<file path="src/rtl/pipemips_pkg.sv">
// Shared types and default constants for the PipelineMIPS fetch front end.
package pipemips_pkg;

  typedef enum logic [1:0] {
    BOOT  = 2'd0,
    RUN   = 2'd1,
    DRAIN = 2'd2
  } fetch_state_e;

  localparam int          ADDR_W_DEF    = 32;
  localparam int          INC_DEF       = 4;
  localparam logic [31:0] RESET_VEC_DEF = 32'h0000_0000;
  localparam logic [31:0] EXC_VEC_DEF   = 32'h8000_0180;

endpackage

</file>
<file path="src/rtl/pc_next_sel.sv">
// Redirect priority mux (exception > branch > jump) with word alignment and
// detection of a misaligned raw target.
module pc_next_sel
  import pipemips_pkg::*;
#(
  parameter int                ADDR_W  = ADDR_W_DEF,
  parameter logic [ADDR_W-1:0] EXC_VEC = ADDR_W'(EXC_VEC_DEF)
) (
  input  logic              exc,
  input  logic              pc_src,
  input  logic [ADDR_W-1:0] pc_branch,
  input  logic              jump,
  input  logic [ADDR_W-1:0] jump_target,
  output logic              redirect,
  output logic [ADDR_W-1:0] target,
  output logic              misaligned
);

  logic [ADDR_W-1:0] raw_target;

  always_comb begin
    raw_target = '0;
    if (exc) begin
      raw_target = EXC_VEC;
    end else if (pc_src) begin
      raw_target = pc_branch;
    end else if (jump) begin
      raw_target = jump_target;
    end
    redirect   = exc | pc_src | jump;
    target     = {raw_target[ADDR_W-1:2], 2'b00};
    misaligned = redirect & (raw_target[1:0] != 2'b00);
  end

endmodule

</file>
<file path="src/rtl/pc_fetch_unit.sv">
// Program counter and instruction-fetch request unit: req/ready handshake,
// redirects with stale-fetch squashing, and a one-entry skid for stalled results.
module pc_fetch_unit
  import pipemips_pkg::*;
#(
  parameter int                ADDR_W    = ADDR_W_DEF,
  parameter logic [ADDR_W-1:0] RESET_VEC = ADDR_W'(RESET_VEC_DEF),
  parameter logic [ADDR_W-1:0] EXC_VEC   = ADDR_W'(EXC_VEC_DEF),
  parameter int                INC       = INC_DEF
) (
  input  logic              clk,
  input  logic              rst,
  input  logic              stall,
  input  logic              PCSrc,
  input  logic [ADDR_W-1:0] PCBranch,
  input  logic              jump,
  input  logic [ADDR_W-1:0] jump_target,
  input  logic              exc,
  output logic              imem_req,
  input  logic              imem_ready,
  output logic [ADDR_W-1:0] pcaddr,
  output logic [ADDR_W-1:0] pcplus4addr,
  output logic              fetch_valid,
  output logic [ADDR_W-1:0] fetch_pc,
  output logic              misalign_err
);

  fetch_state_e      state_q, state_d;
  logic [ADDR_W-1:0] pc_q, pc_d;
  logic [ADDR_W-1:0] pend_q, pend_d;
  logic [ADDR_W-1:0] res_pc_q, res_pc_d;
  logic              res_valid_q, res_valid_d;
  logic              skid_q, skid_d;
  logic              outstanding_q, outstanding_d;
  logic              misalign_q, misalign_d;

  logic              redirect;
  logic [ADDR_W-1:0] target;
  logic              misaligned;
  logic [ADDR_W-1:0] pc_plus;

  pc_next_sel #(
    .ADDR_W (ADDR_W),
    .EXC_VEC(EXC_VEC)
  ) u_next_sel (
    .exc        (exc),
    .pc_src     (PCSrc),
    .pc_branch  (PCBranch),
    .jump       (jump),
    .jump_target(jump_target),
    .redirect   (redirect),
    .target     (target),
    .misaligned (misaligned)
  );

  assign pc_plus = pc_q + ADDR_W'(INC);

  always_comb begin
    state_d     = state_q;
    pc_d        = pc_q;
    pend_d      = pend_q;
    res_pc_d    = res_pc_q;
    res_valid_d = res_valid_q;
    skid_d      = skid_q;
    misalign_d  = 1'b0;
    imem_req    = 1'b0;

    case (state_q)
      BOOT: begin
        state_d = RUN;
      end
      RUN: begin
        // A skidded result is delivered on its own cycle, so no new request then.
        imem_req = outstanding_q | (!stall & !skid_q);
        if (res_valid_q && !stall) begin
          res_valid_d = 1'b0;
          skid_d      = 1'b0;
        end
        if (redirect) begin
          misalign_d  = misaligned;
          res_valid_d = 1'b0;
          skid_d      = 1'b0;
          // A raised but unaccepted request must hold its address, so park the target.
          if (imem_req && !imem_ready) begin
            pend_d  = target;
            state_d = DRAIN;
          end else begin
            pc_d = target;
          end
        end else if (imem_req && imem_ready) begin
          pc_d        = pc_plus;
          res_pc_d    = pc_q;
          res_valid_d = 1'b1;
          skid_d      = stall;
        end
      end
      DRAIN: begin
        imem_req = 1'b1;
        if (redirect) begin
          misalign_d = misaligned;
          pend_d     = target;
        end
        if (imem_ready) begin
          pc_d    = redirect ? target : pend_q;
          state_d = RUN;
        end
      end
      default: begin
        state_d = BOOT;
      end
    endcase

    outstanding_d = imem_req & !imem_ready;
  end

  always_ff @(posedge clk or posedge rst) begin
    if (rst) begin
      state_q       <= BOOT;
      pc_q          <= RESET_VEC;
      pend_q        <= '0;
      res_pc_q      <= '0;
      res_valid_q   <= 1'b0;
      skid_q        <= 1'b0;
      outstanding_q <= 1'b0;
      misalign_q    <= 1'b0;
    end else begin
      state_q       <= state_d;
      pc_q          <= pc_d;
      pend_q        <= pend_d;
      res_pc_q      <= res_pc_d;
      res_valid_q   <= res_valid_d;
      skid_q        <= skid_d;
      outstanding_q <= outstanding_d;
      misalign_q    <= misalign_d;
    end
  end

  assign pcaddr       = pc_q;
  assign pcplus4addr  = pc_plus;
  assign fetch_valid  = res_valid_q & !stall;
  assign fetch_pc     = res_pc_q;
  assign misalign_err = misalign_q;

endmodule
</file>
<file path="config.mk">
export PLATFORM = asap7
export DESIGN_NAME = pc_fetch_unit
export DESIGN_NICKNAME = d
export VERILOG_FILES = /design/src/rtl/pipemips_pkg.sv /design/src/rtl/pc_next_sel.sv /design/src/rtl/pc_fetch_unit.sv
export SDC_FILE = /design/constraint.sdc
export NUM_CORES = 1
export LEC_CHECK = 0
export ABC_AREA = 1
export BUFFER_PORTS_ARGS = -buffer_cell BUFx2_ASAP7_75t_R
export CAP_MARGIN = 25
export CELL_PAD_IN_SITES_DETAIL_PLACEMENT = 2
export CELL_PAD_IN_SITES_GLOBAL_PLACEMENT = 2
export CORE_MARGIN = 1
export CORE_UTILIZATION = 39
export CORNER = BC
export CTS_CLUSTER_DIAMETER = 10
export CTS_CLUSTER_SIZE = 28
export DETAILED_ROUTE_END_ITERATION = 10
export GPL_ROUTABILITY_DRIVEN = 0
export PLACE_DENSITY_LB_ADDON = 0.2
export SLEW_MARGIN = 0
export SYNTH_ARGS = -nofsm -noshare
export SYNTH_HDL_FRONTEND = slang
export SYNTH_SLANG_ARGS = --single-unit
</file>
<file path="constraint.sdc">
# times in ps, capacitances in fF
create_clock -name clk -period 330 [get_ports clk]
set_clock_uncertainty 5 [all_clocks]
set_input_delay 0 -clock clk [delete_from_list [all_inputs] [get_ports clk]]
set_output_delay 0 -clock clk [all_outputs]
set_load 5 [all_outputs]
</file>
==> Word-level counts from Yosys, hierarchy flattened <==
Index checks and enable logic that the tools add are counted.
{ "op_classes": {"muxes": 24, "bitwise": 8, "eq_ne": 7, "add_sub_neg": 1, "n_reduce_logical": 16} }
{ "ops": {"columns": ["op", "n"], "rows": [
  ["two-way mux 32 bit", 10],
  ["case mux 32 bit (2 select lines)", 2],
  ["adder 32 x 3 -> 32 bit, second input constant", 1],
  ["AND reduction 3 bit", 3],
  ["two-way mux 1 bit", 7],
  ["two-way mux 2 bit", 3],
  ["inequality test 2 bit, second input constant", 3],
  ["inequality test 3 bit, second input constant", 2],
  ["case mux 2 bit (3 select lines)", 1],
  ["bitwise AND 1 bit", 4],
  ["AND reduction 4 bit", 1],
  ["nonzero test 2 bit", 2],
  ["logical AND 1 bit", 3],
  ["logical NOT 1 bit", 3],
  ["OR 1 bit", 3],
  ["nonzero test 3 bit", 1],
  ["== test 2 x 1 -> 1 bit, second input constant", 1],
  ["== test 2 bit, second input constant", 1],
  ["logical NOT 2 bit", 1],
  ["case mux 1 bit (2 select lines)", 1],
  ["AND reduction 2 bit", 1],
  ["OR reduction 2 bit", 1],
  ["inverter 1 bit", 1]
]} }
{ "totals": {"ff_bits": 102, "word_cells": 64, "output_inout_bits": 99, "inputBits": 71} }

==> Depth between registers and ports, before layout <==
Gate-level depths: netlist of run 1.
{ "depth": {"word_depth": 7, "depth_mapped": 10, "depth_no_buf": 9} }

==> Hierarchy <==
A second synthesis of run 1 with hierarchy kept.
{ "hier_totals": {"hier_cells": 797, "area_unflattened_um2": 102.104} }
{ "by_module_without_submodules": {"columns": ["module", "area_per_inst_um2", "seq_area_each_um2", "n_inst", "cells_each"], "rows": [
  ["pc_fetch_unit", 91.038, 38.666, 1, 681],
  ["pc_next_sel", 11.066, 0.000, 1, 116]
]} }

==> Worst setup path after synthesis of run 1 <==
Ideal clock, no wire load.
{ "synth_timing": {"path_type": "reg2reg", "startpoint": "reg pc_q[2], in the netlist pcaddr[2]", "endpoint": "reg pc_q[18], in the netlist pcaddr[18]", "setup_slack_ps": 79.3, "n_path_buf": 0, "synth_period_minus_slack_ps": 250.7, "arrival_time_ps": 230.5, "setup_time_ps": 15.1, "stages_incl_launch_ff": 8, "t_required_ps": 309.9, "path_cell_list": "DFFASRHQNx1 > NOR2x1 > NAND2x1 > NOR2x2 > NAND2x1 > XOR2x2 > NAND2x1 > AOI21x1"} }
{ "synth_between": {"elab_chain_cells": 4} }
{ "synth_rtl": {"columns": ["element", "line", "source"], "rows": [
  ["from (decl)", "pc_fetch_unit.sv:29", "logic [ADDR_W-1:0] pc_q, pc_d;"],
  ["from (signal assigned)", "pc_fetch_unit.sv:128", "pc_q <= pc_d;"],
  ["adder 32 x 3 -> 32 bit", "pc_fetch_unit.sv:56", "assign pc_plus = pc_q + ADDR_W'(INC);"],
  ["via pcplus4addr[18]", "pc_fetch_unit.sv:22", "output logic [ADDR_W-1:0] pcplus4addr,"],
  ["two-way mux 32 bit", "pc_fetch_unit.sv:90", "end else if (imem_req && imem_ready) begin"],
  ["two-way mux 32 bit", "pc_fetch_unit.sv:79", "if (redirect) begin"],
  ["case mux 32 bit (2 select lines)", "pc_fetch_unit.sv:68", "case (state_q)"]
]} }
The timed path passes the listed nets, and every way through them passes these cells. The select of a mux whose other input is x is not followed.
A chain may end at the register's enable or synchronous reset.

==> Final worst setup path of run 1 <==
{ "layout_timing": {"startpoint": "reg pc_q[2], in the netlist pcaddr[2]", "endpoint": "out pcplus4addr[25]"} }
{ "layout_between": {"elab_chain_cells": 1} }
{ "layout_rtl": {"columns": ["element", "line"], "rows": [
  ["adder 32 x 3 -> 32 bit", "pc_fetch_unit.sv:56"],
  ["to (decl)", "pc_fetch_unit.sv:22"]
]} }
No other way between the ends.

==> impl_metrics.tcl, run 1 <==
set metrics [dict create \
    outcome "completed" \
    fp.dieW_um 17.9 \
    setup_violations 0 \
    place_inst 1118 \
    sw_frac_of_total_pct 49.2 \
    cts_buffers 9 \
    synthXorXnorAreaFrac_pct 2.43 \
    slew_headroom_pct 58.7 \
    yosys-top-cells-area "DFFASRHQNx1, NAND2x1, NOR2x1" \
    nNetsFinal 1239 \
    synth_commonest_cells "NAND2x1, NOR2x1, DFFASRHQNx1" \
    syn_avg_cell_area_sq_um 0.131 \
    critPathRequiredTime_ps 325 \
    cts.sinks 102 \
    yosys.area_share.simple_pct 26.6 \
    p_int_uw 1640 \
    overflow 0 \
    grt_max_degree 49 \
    htreeDepth 3 \
    ir_drop_uv 9120 \
    die_area_sq_um 322 \
    fmax_mhz 3260 \
    hold_viol 0 \
    vias 8329 \
    yosysTopAreaCellShare_pct 39.1 \
    hpwl_mm 2.08 \
    seqPwrFrac_pct 31.6 \
    synth_comb_area_leader "simple AND/OR/NAND/NOR gates" \
    synthArstFlopShare_pct 100 \
    drt-wirelength-per-cell_um 2.41 \
    drt_wl_total_mm 3.11 \
    area_delta_synth_final_pct 31.7 \
    row_count 58 \
    yosysWarnings 1 \
    drive_gt1_share_pct 38.3 \
    stdcell_count 1287 \
    worstSkewPairLatency_ps 51 \
    maxCapViolations 0 \
    post_cts_resize_count 0 \
    pwr_density_cell_nw_per_um2 24800 \
    ioPinCount 170 \
    post-synth-top-count-cell "NAND2x1" \
    min_period_ps 307 \
    post-route-period-util_pct 93.0 \
    finalMaxSlewViolations 0 \
    p_leak_uw 0.0641 \
    rsz0062_at_grt "no" \
    hp-class "input port to async pin" \
    grt_usage_pct 11.8 \
    grt_pass1_vias 8368 \
    drcViolationCount 0 \
    cts_tree "built" \
    synth_compound_area_share_pct 24.1 \
    power_switching_uw 1590 \
    num_antenna_cells 0 \
    top_layer_used "M5" \
    start_kind "register" \
    comb_power_share_pct 61.0 \
    synth_area_sq_um 99.0 \
    route.m3.wl_mm 1.55 \
    fin_tns_setup_ps 0 \
    core_sq_um 249 \
    yosys_most_used_dff "DFFASRHQNx1" \
    synthAdderAreaFrac_pct 0 \
    end_kind "output pin" \
    timing.hold.ws_ps 0.752 \
    crit_path_max_fanout 5 \
    yosys.area.top_type "DFFASRHQNx1" \
    cts_root_buf "BUFx4" \
    io_buffers 169 \
    worst_slew_pin_slew_ps 132 \
    ys_seq_elements 102 \
    r2r_end "pcaddr[11]" \
    arrival_ps 302 \
    vias_per_cell 6.47 \
    reg2reg_from "state_q[0]" \
    path_class "register to output pin" \
    p_total_uw 3230 \
    cts.path.max_buffers 2 \
    dr_wl_m4_um 233 \
    synth.yosys.seq_area_share_pct 39.1 \
    clk_pin_slew_ps 25 \
    wl_m2_mm 1.23 \
    rrSetupSlack_ps 27 \
    die_y_um 17.9 \
    dr.pass1.iters 4 \
    start_util_pct 39.8 \
    drtAntennaViolNets 0 \
    synth_cells 754 \
    grt_pass1_wl_mm 4.75 \
    synthDistinctLibCells 30 \
    drt_iter0_drc 98 \
    clkPwrFrac_pct 7.4 \
    rr_worst_depth 11 \
]
==> worst max-delay path by stage <==
stage                     from  cells past startpoint              end
global route         pcaddr[2]                      8  pcplus4addr[25]
detailed placement  state_q[0]                      9        pcaddr[3]
floorplan            pcaddr[2]                      7       pcaddr[18]
global placement    state_q[0]                      9        pcaddr[9]
CTS                  pcaddr[2]                      8  pcplus4addr[25]
finish               pcaddr[2]                      8  pcplus4addr[25]
==> layout make-up <==
class	count	area, sq um
clock buffer	10	0.991
clock inverter	4	0.306
fill	1880	118
inverter	101	4.49
multi-input combinational	511	52.7
sequential	102	38.7
tap	116	3.38
tie	102	4.46
timing repair buffer	341	25.4
==> per-stage QoR <==
stage / util, % / cell area, sq um / setup slack [ps]
global route: 52.4 / 130 / 14.6
finish: 52.4 / 130 / 23.0
global placement: 47.4 / 118 / 70.1
detailed placement: 47.4 / 118 / 66.7
floorplan: - / 103 / 79.3
CTS: 52.4 / 130 / 23.4
==> power by group through the flow <==
stage	clock network [uW]	logic, uW	registers, uW
CTS	239	1970	1020
finish	239	1970	1020
global placement	0	1880	1030
detailed placement	0	1900	1030
floorplan	0	1530	1000
global route	253	2060	1040
==> state kept, by name (all words and copies together), names as in the netlist <==
| name | count |
|---|---|
| res_valid_q | 1 |
| state_q | 2 |
| skid_q | 1 |
| fetch_pc | 32 |
| outstanding_q | 1 |
| misalign_err | 1 |
| pend_q | 32 |
| pcaddr | 32 |
==> critical path, cell delays in order, from the launching register on <==
cell and delay, ps:
DFFASRHQNx1 58, NOR2x1 28, NAND2x1 37, NOR2x2 27, NAND2x1 28, INVx1 16
NAND2x1 15, AND2x2 18, BUFx2 19
==> cells by family (layout without fill, tap and decap cells) <==
group / count (synthesis) / after routing
AO/OA/AOI/OAI: 211 / 211
XOR/XNOR: 15 / 15
buffers and inverters: 140 / 456
flip-flops: 102 / 102
other: 1 / 102
AND/OR/NAND/NOR: 285 / 285
==> cell usage in the layout, fill, tap and decap left out <==
cell / synthesis / layout
NOR3x1: 8 / 8
OAI21x1: 38 / 38
AOI21x1: 62 / 62
INVx4: 0 / 1
OR3x2: 1 / 1
NOR2x1: 103 / 103
INVx1: 98 / 97
DFFASRHQNx1: 102 / 102
AO22x1: 13 / 13
AO21x1: 43 / 43
NAND2x2: 2 / 3
OR3x1: 1 / 1
BUFx3: 7 / 12
AO31x2: 1 / 1
OR2x2: 14 / 14
AOI221x1: 1 / 1
AND2x2: 20 / 20
NAND2x1: 119 / 118
OA21x2: 33 / 33
INVx3: 1 / 4
INVx2: 2 / 3
NAND3x1: 9 / 9
BUFx4: 0 / 9
AND3x2: 0 / 1
OAI22x1: 12 / 12
AND3x1: 7 / 6
NOR2x2: 1 / 1
BUFx6f: 3 / 5
TIEHIx1: 1 / 102
AOI22x1: 8 / 8
XOR2x2: 15 / 15
BUFx2: 28 / 325
==> per-layer routing <==
layer / track usage, % / vias to the layer above
M1: - / 3121
M2: 26.6 / 4676
M3: 24.8 / 428
M7: 0 / -
M5: 2.80 / 0
M4: 3.32 / 104
M6: 0 / 0
==> what timing repair did <==
item | 4_1_cts | 5_1_grt
hold endpoints to repair | 116 | 0
setup buffers | 0 | 0
endpoints found under the setup margin | 0 | 0
hold buffers | 155 | 0
No activity file was read; power rests on OpenSTA's default activity.
==> run 2, diff against run 1 <==
--- a/config.mk
+++ b/config.mk
@@ -13,6 +13,7 @@
 export CORE_MARGIN = 1
 export CORE_UTILIZATION = 39
 export CORNER = BC
+export CTS_BUF_LIST = BUFx4_ASAP7_75t_R BUFx8_ASAP7_75t_R
 export CTS_CLUSTER_DIAMETER = 10
 export CTS_CLUSTER_SIZE = 28
 export DETAILED_ROUTE_END_ITERATION = 10
==> run 2 against run 1 <==
Effect of this change: critical path depth unchanged; combinational power is essentially flat; non-clock buffer count did not move; clock power barely moved; final area about the same; register-to-register slack hardly changed.
==> impl_metrics.tcl, run 2 (synthesis results as in run 1) <==
set metrics [dict create \
    clk_pin_slew_ps 25 \
    grt_max_degree 49 \
    rsz0062_at_grt "no" \
    die_y_um 17.9 \
    drtAntennaViolNets 0 \
    finalMaxSlewViolations 0 \
    fin_tns_setup_ps 0 \
    fmax_mhz 3260 \
    vias 8329 \
    cts_tree "built" \
    outcome "completed" \
    grt_pass1_wl_mm 4.75 \
    post_cts_resize_count 0 \
    cts_setup_buffers 0 \
    htreeDepth 3 \
    place_inst 1118 \
    drive_gt1_share_pct 38.3 \
    arrival_ps 302 \
    cts.sinks 102 \
    cts_root_buf "BUFx4" \
    min_period_ps 307 \
    fp.dieW_um 17.9 \
    hold_buffers 155 \
    row_count 58 \
    p_leak_uw 0.0642 \
    critPathRequiredTime_ps 325 \
    core_sq_um 249 \
    hp-class "input port to async pin" \
    hold_viol 0 \
    nNetsFinal 1239 \
    pwr_density_cell_nw_per_um2 24800 \
    start_util_pct 39.8 \
    drcViolationCount 0 \
    ioPinCount 170 \
    drt-wirelength-per-cell_um 2.41 \
    grt_usage_pct 11.8 \
    layout_common_cells "BUFx2, NAND2x1, NOR2x1" \
    hpwl_mm 2.08 \
    stdcell_count 1287 \
    use_m4_pct 3.32 \
    drt_iter0_drc 98 \
    start_kind "register" \
    overflow 0 \
    cts_buffers 9 \
    end_kind "output pin" \
    ir_drop_uv 9120 \
    cts.path.max_buffers 2 \
    top_usage_layer "M2" \
    use_m3_pct 24.8 \
    drt_wl_total_mm 3.11 \
    dr.pass1.iters 4 \
    maxCapViolations 0 \
    fin_util_pct 52.5 \
    fillers 1880 \
    setup_violations 0 \
    die_area_sq_um 322 \
    globalRoutem2Util_pct 26.6 \
    crit_path_max_fanout 5 \
    io_buffers 169 \
    worst_slew_pin_slew_ps 132 \
    grt_pass1_vias 8368 \
    path_class "register to output pin" \
    vias_per_cell 6.47 \
    final_common_cell "BUFx2" \
    post-route-period-util_pct 93.0 \
    area_delta_synth_final_pct 31.7 \
    num_antenna_cells 0 \
    worstSkewPairLatency_ps 51 \
    slew_headroom_pct 58.7 \
]
run 2: worst paths after layout:
kind                              start              end  slack, ps  cells past startpoint
min reg2reg                   pcaddr[1]        pcaddr[1]         35                      1
max in group asynchronous           rst       pend_q[26]        240                      6
min                                 rst     fetch_pc[10]        0.8                      5
max reg2reg                  state_q[0]       pcaddr[11]         27                     11
min in group clk           PCBranch[31]       pcaddr[31]          3                      7
max                           pcaddr[2]  pcplus4addr[25]         23                      8
run 2: power by group:
| part | switching (uW) | internal [uW] | total, uW |
|---|---|---|---|
| combinational | 1200 | 778 | 1970 |
| clock | 163 | 79.8 | 242 |
| sequential | 233 | 789 | 1020 |
| total | 1590 | 1650 | 3240 |
run 2: layout make-up:
cell class | count | area [sq um] | area share, %
Clock buffer | 10 | 1.02 | 0.783
Multi-Input combinational cell | 511 | 52.7 | 40.4
Tap cell | 116 | 3.38 | 2.59
Tie cell | 102 | 4.46 | 3.42
Inverter | 101 | 4.49 | 3.44
Clock inverter | 4 | 0.306 | 0.235
Timing Repair Buffer | 341 | 25.4 | 19.5
Sequential cell | 102 | 38.7 | 29.6
run 2: through the flow:
step | power (uW) | worst slack (ps) | area [sq um] | hold WS [ps]
floorplan | 2530 | 79.3 | 103 | -3.05
global placement | 2900 | 70.1 | 118 | 12.6
detailed placement | 2930 | 66.7 | 118 | 13.2
CTS | 3230 | 23.4 | 130 | 0.108
global route | 3350 | 14.6 | 130 | 2.72
finish | 3240 | 23.0 | 130 | 0.752
run 2: worst max-delay path, stage by stage, from the launching register on:
cell and delay (ps):
DFFASRHQNx1 58, NOR2x1 28, NAND2x1 37, NOR2x2 27, NAND2x1 28, INVx1 16, NAND2x1 15, AND2x2 18
BUFx2 19
run 2: routing by layer:
metal | vias up | wire length (um)
M6 | 0 | 0
M2 | 4676 | 1230
M5 | 0 | 97
M1 | 3121 | -
M7 | - | 0
M4 | 104 | 233
M3 | 428 | 1550
==> run 3, diff against run 2 <==
--- a/config.mk
+++ b/config.mk
@@ -22,4 +22,6 @@
 export SLEW_MARGIN = 0
 export SYNTH_ARGS = -nofsm -noshare
 export SYNTH_HDL_FRONTEND = slang
+export SYNTH_HIERARCHICAL = 1
+export SYNTH_MINIMUM_KEEP_SIZE = 0
 export SYNTH_SLANG_ARGS = --single-unit
==> run 3 against run 2 <==
Effect of this change: hold slack improved by 1.0 ps; register-to-register slack improved by 15 ps; sequential share of layout area decreased by 1.2 points; combinational power decreased by 8%; routed wire length increased by 3.7%; power decreased by 4.2%; sequential power about the same; via count increased by 3.3%; critical path type is now register to register; critical endpoint is now pend_q[21].
==> impl_metrics.tcl, run 3 <==
set metrics [dict create \
    path_cells "INVx2 -> NOR2x2 -> NAND2x2 -> INVx4 -> NOR2x2 -> BUFx3 -> NOR2x1 -> AO21x2 -> BUFx2" \
    crit_path_max_fanout 25 \
    grt_pass1_wl_mm 4.97 \
    dr.pass1.iters 4 \
    overflow 0 \
    start_util_pct 39.7 \
    drcViolationCount 0 \
    grt_pass1_vias 8628 \
    cts.sinks 102 \
    max_stage_delay_ps 55 \
    drive_gt1_share_pct 39.0 \
    pwr_density_cell_nw_per_um2 22900 \
    die_area_sq_um 331 \
    worst_slew_pin_slew_ps 109 \
    layout_common_cells "BUFx2, NOR2x1, NAND2x1" \
    stdcell_count 1367 \
    place_inst 1155 \
    nNetsFinal 1315 \
    sw_frac_of_total_pct 48.4 \
    core_sq_um 257 \
    num_antenna_cells 0 \
    seqPwrFrac_pct 32.6 \
    area_delta_synth_final_pct 32.9 \
    synth.yosys.seq_area_share_pct 37.9 \
    fp.dieW_um 18.2 \
    outcome "completed" \
    synth_area_sq_um 102 \
    htreeDepth 3 \
    hpwl_mm 2.01 \
    critPathRequiredTime_ps 364 \
    ys_seq_elements 102 \
    power_switching_uw 1500 \
    finalMaxSlewViolations 0 \
    cts_tree "built" \
    drt_wl_total_mm 3.22 \
    drt-wirelength-per-cell_um 2.36 \
    vias 8603 \
    yosysWarnings 33 \
    drtAntennaViolNets 0 \
    maxCapViolations 0 \
    worstSkewPairLatency_ps 52 \
    layout_setup_ws_ps 42.3 \
    yosys_most_used_dff "DFFASRHQNx1" \
    yosys.area.top_type "DFFASRHQNx1" \
    syn_avg_cell_area_sq_um 0.128 \
    dpl_worst_slack_ps 67.1 \
    path_class "register to register" \
    cts_buffers 9 \
    synth_commonest_cells "NOR2x1, INVx1, NAND2x1" \
    synthArstFlopShare_pct 100 \
    timing.hold.ws_ps 1.79 \
    slew_headroom_pct 65.9 \
    grt_max_degree 45 \
    cts_root_buf "BUFx4" \
    min_period_ps 288 \
    ir_drop_uv 9340 \
    final_common_cell "BUFx2" \
    cts.path.max_buffers 2 \
    comb_power_share_pct 58.6 \
    fin_tns_setup_ps 0 \
    end_kind "register" \
    grt_usage_pct 12.1 \
    drt_iter0_drc 118 \
    clk_pin_slew_ps 24 \
    synthDistinctLibCells 32 \
    yosys-top-cells-area "DFFASRHQNx1, NOR2x1, NAND2x1" \
    post-synth-top-count-cell "NOR2x1" \
    post_cts_resize_count 0 \
    io_buffers 169 \
    die_y_um 18.2 \
    yosysTopAreaCellShare_pct 37.9 \
    ioPinCount 170 \
    row_count 59 \
    setup_violations 0 \
    cpMaxStageDelayCell "DFFASRHQNx1" \
    fmax_mhz 3480 \
    start_kind "register" \
    rsz0062_at_grt "no" \
    p_int_uw 1600 \
    arrival_ps 322 \
    p_leak_uw 0.0663 \
    hold_viol 0 \
    post-route-period-util_pct 87.2 \
    vias_per_cell 6.29 \
    hp-class "input port to async pin" \
    fin_util_pct 52.8 \
    fillers 1967 \
    crit_top_cell "NOR2x2" \
    synth_cells 797 \
    clkPwrFrac_pct 8.8 \
]
run 3: changes by cell type after synthesis, moves of 6 or more:
cell / change
OA21x2: -29
NAND3x1: -6
OAI22x1: -6
NOR2x1: +42
AO21x2: +28
OAI21x1: -15
NOR2x2: +8
INVx1: +16
OR2x2: -6
AND2x2: -7
run 3: logic make-up (layout without fill, tap and decap cells):
logic type | after synthesis | after routing | share of synthesized area (%)
other | 2 | 104 | 0.0857
flip-flops | 102 | 102 | 37.9
XOR/XNOR | 16 | 16 | 2.51
buffers and inverters | 166 | 516 | 9.52
AND/OR/NAND/NOR | 305 | 305 | 27.4
AO/OA/AOI/OAI | 206 | 206 | 22.6
run 3: final cells by class:
class / count / area, sq um / share of cell area, %
clock buffers: 11 / 1.20 / 0.881
clock inverters: 5 / 0.700 / 0.516
inverters: 120 / 5.38 / 3.96
multi-input cells: 527 / 53.7 / 39.6
flip-flops and latches: 102 / 38.7 / 28.5
well taps: 118 / 3.44 / 2.54
tie cells: 104 / 4.55 / 3.35
repair buffers: 380 / 28.1 / 20.7
run 3: what timing repair did:
| item | CTS | global route |
|---|---|---|
| hold endpoints to repair | 104 | 0 |
| setup buffers | 0 | 0 |
| hold buffers | 196 | 0 |
run 3: metrics by stage:
stage               power, uW  area (sq um)
global route             3210           136
detailed placement       2700           120
global placement         2680           120
CTS                      3080           136
finish                   3100           136
floorplan                2350           107
run 3: critical path: cells and delay by family (launching register included):
family	cells	cell delay, ps
AOI/OAI and AO/OA	1	15
DFF	1	55
buffers and inverters	4	92
and+or+nand+nor	4	96
run 3: worst paths after layout:
kind | slack [ps] | endpoint | from | cells past startpoint
max reg2reg | 42 | pend_q[21] | state_q[0] | 9
max | 42 | pend_q[21] | state_q[0] | 9
min reg2reg | 34 | pcaddr[0] | pcaddr[0] | 1
min in group clk | 5 | state_q[0] | exc | 6
min | 2 | pcaddr[24] | rst | 6
max in group asynchronous | 251 | pend_q[8] | rst | 7
run 3: power by group through the flow:
stage / Clock, uW / Combinational [uW] / Sequential [uW]
2_1_floorplan: 0 / 1370 / 975
3_3_place_gp: 0 / 1670 / 1010
3_5_place_dp: 0 / 1690 / 1020
4_1_cts: 273 / 1810 / 1000
5_1_grt: 286 / 1900 / 1030
6_report: 272 / 1820 / 1010
run 3: layer usage:
| metal | share of wire, % | GRT usage, % | wire length, um | up-vias |
|---|---|---|---|---|
| M7 | 0 | 0 | 0 | - |
| M6 | 0 | 0 | 0 | 0 |
| M5 | 3.2 | 2.94 | 102 | 0 |
| M4 | 8.1 | 2.88 | 262 | 90 |
| M3 | 50 | 25.7 | 1620 | 438 |
| M2 | 38 | 27.3 | 1240 | 4800 |
| M1 | - | - | - | 3275 |
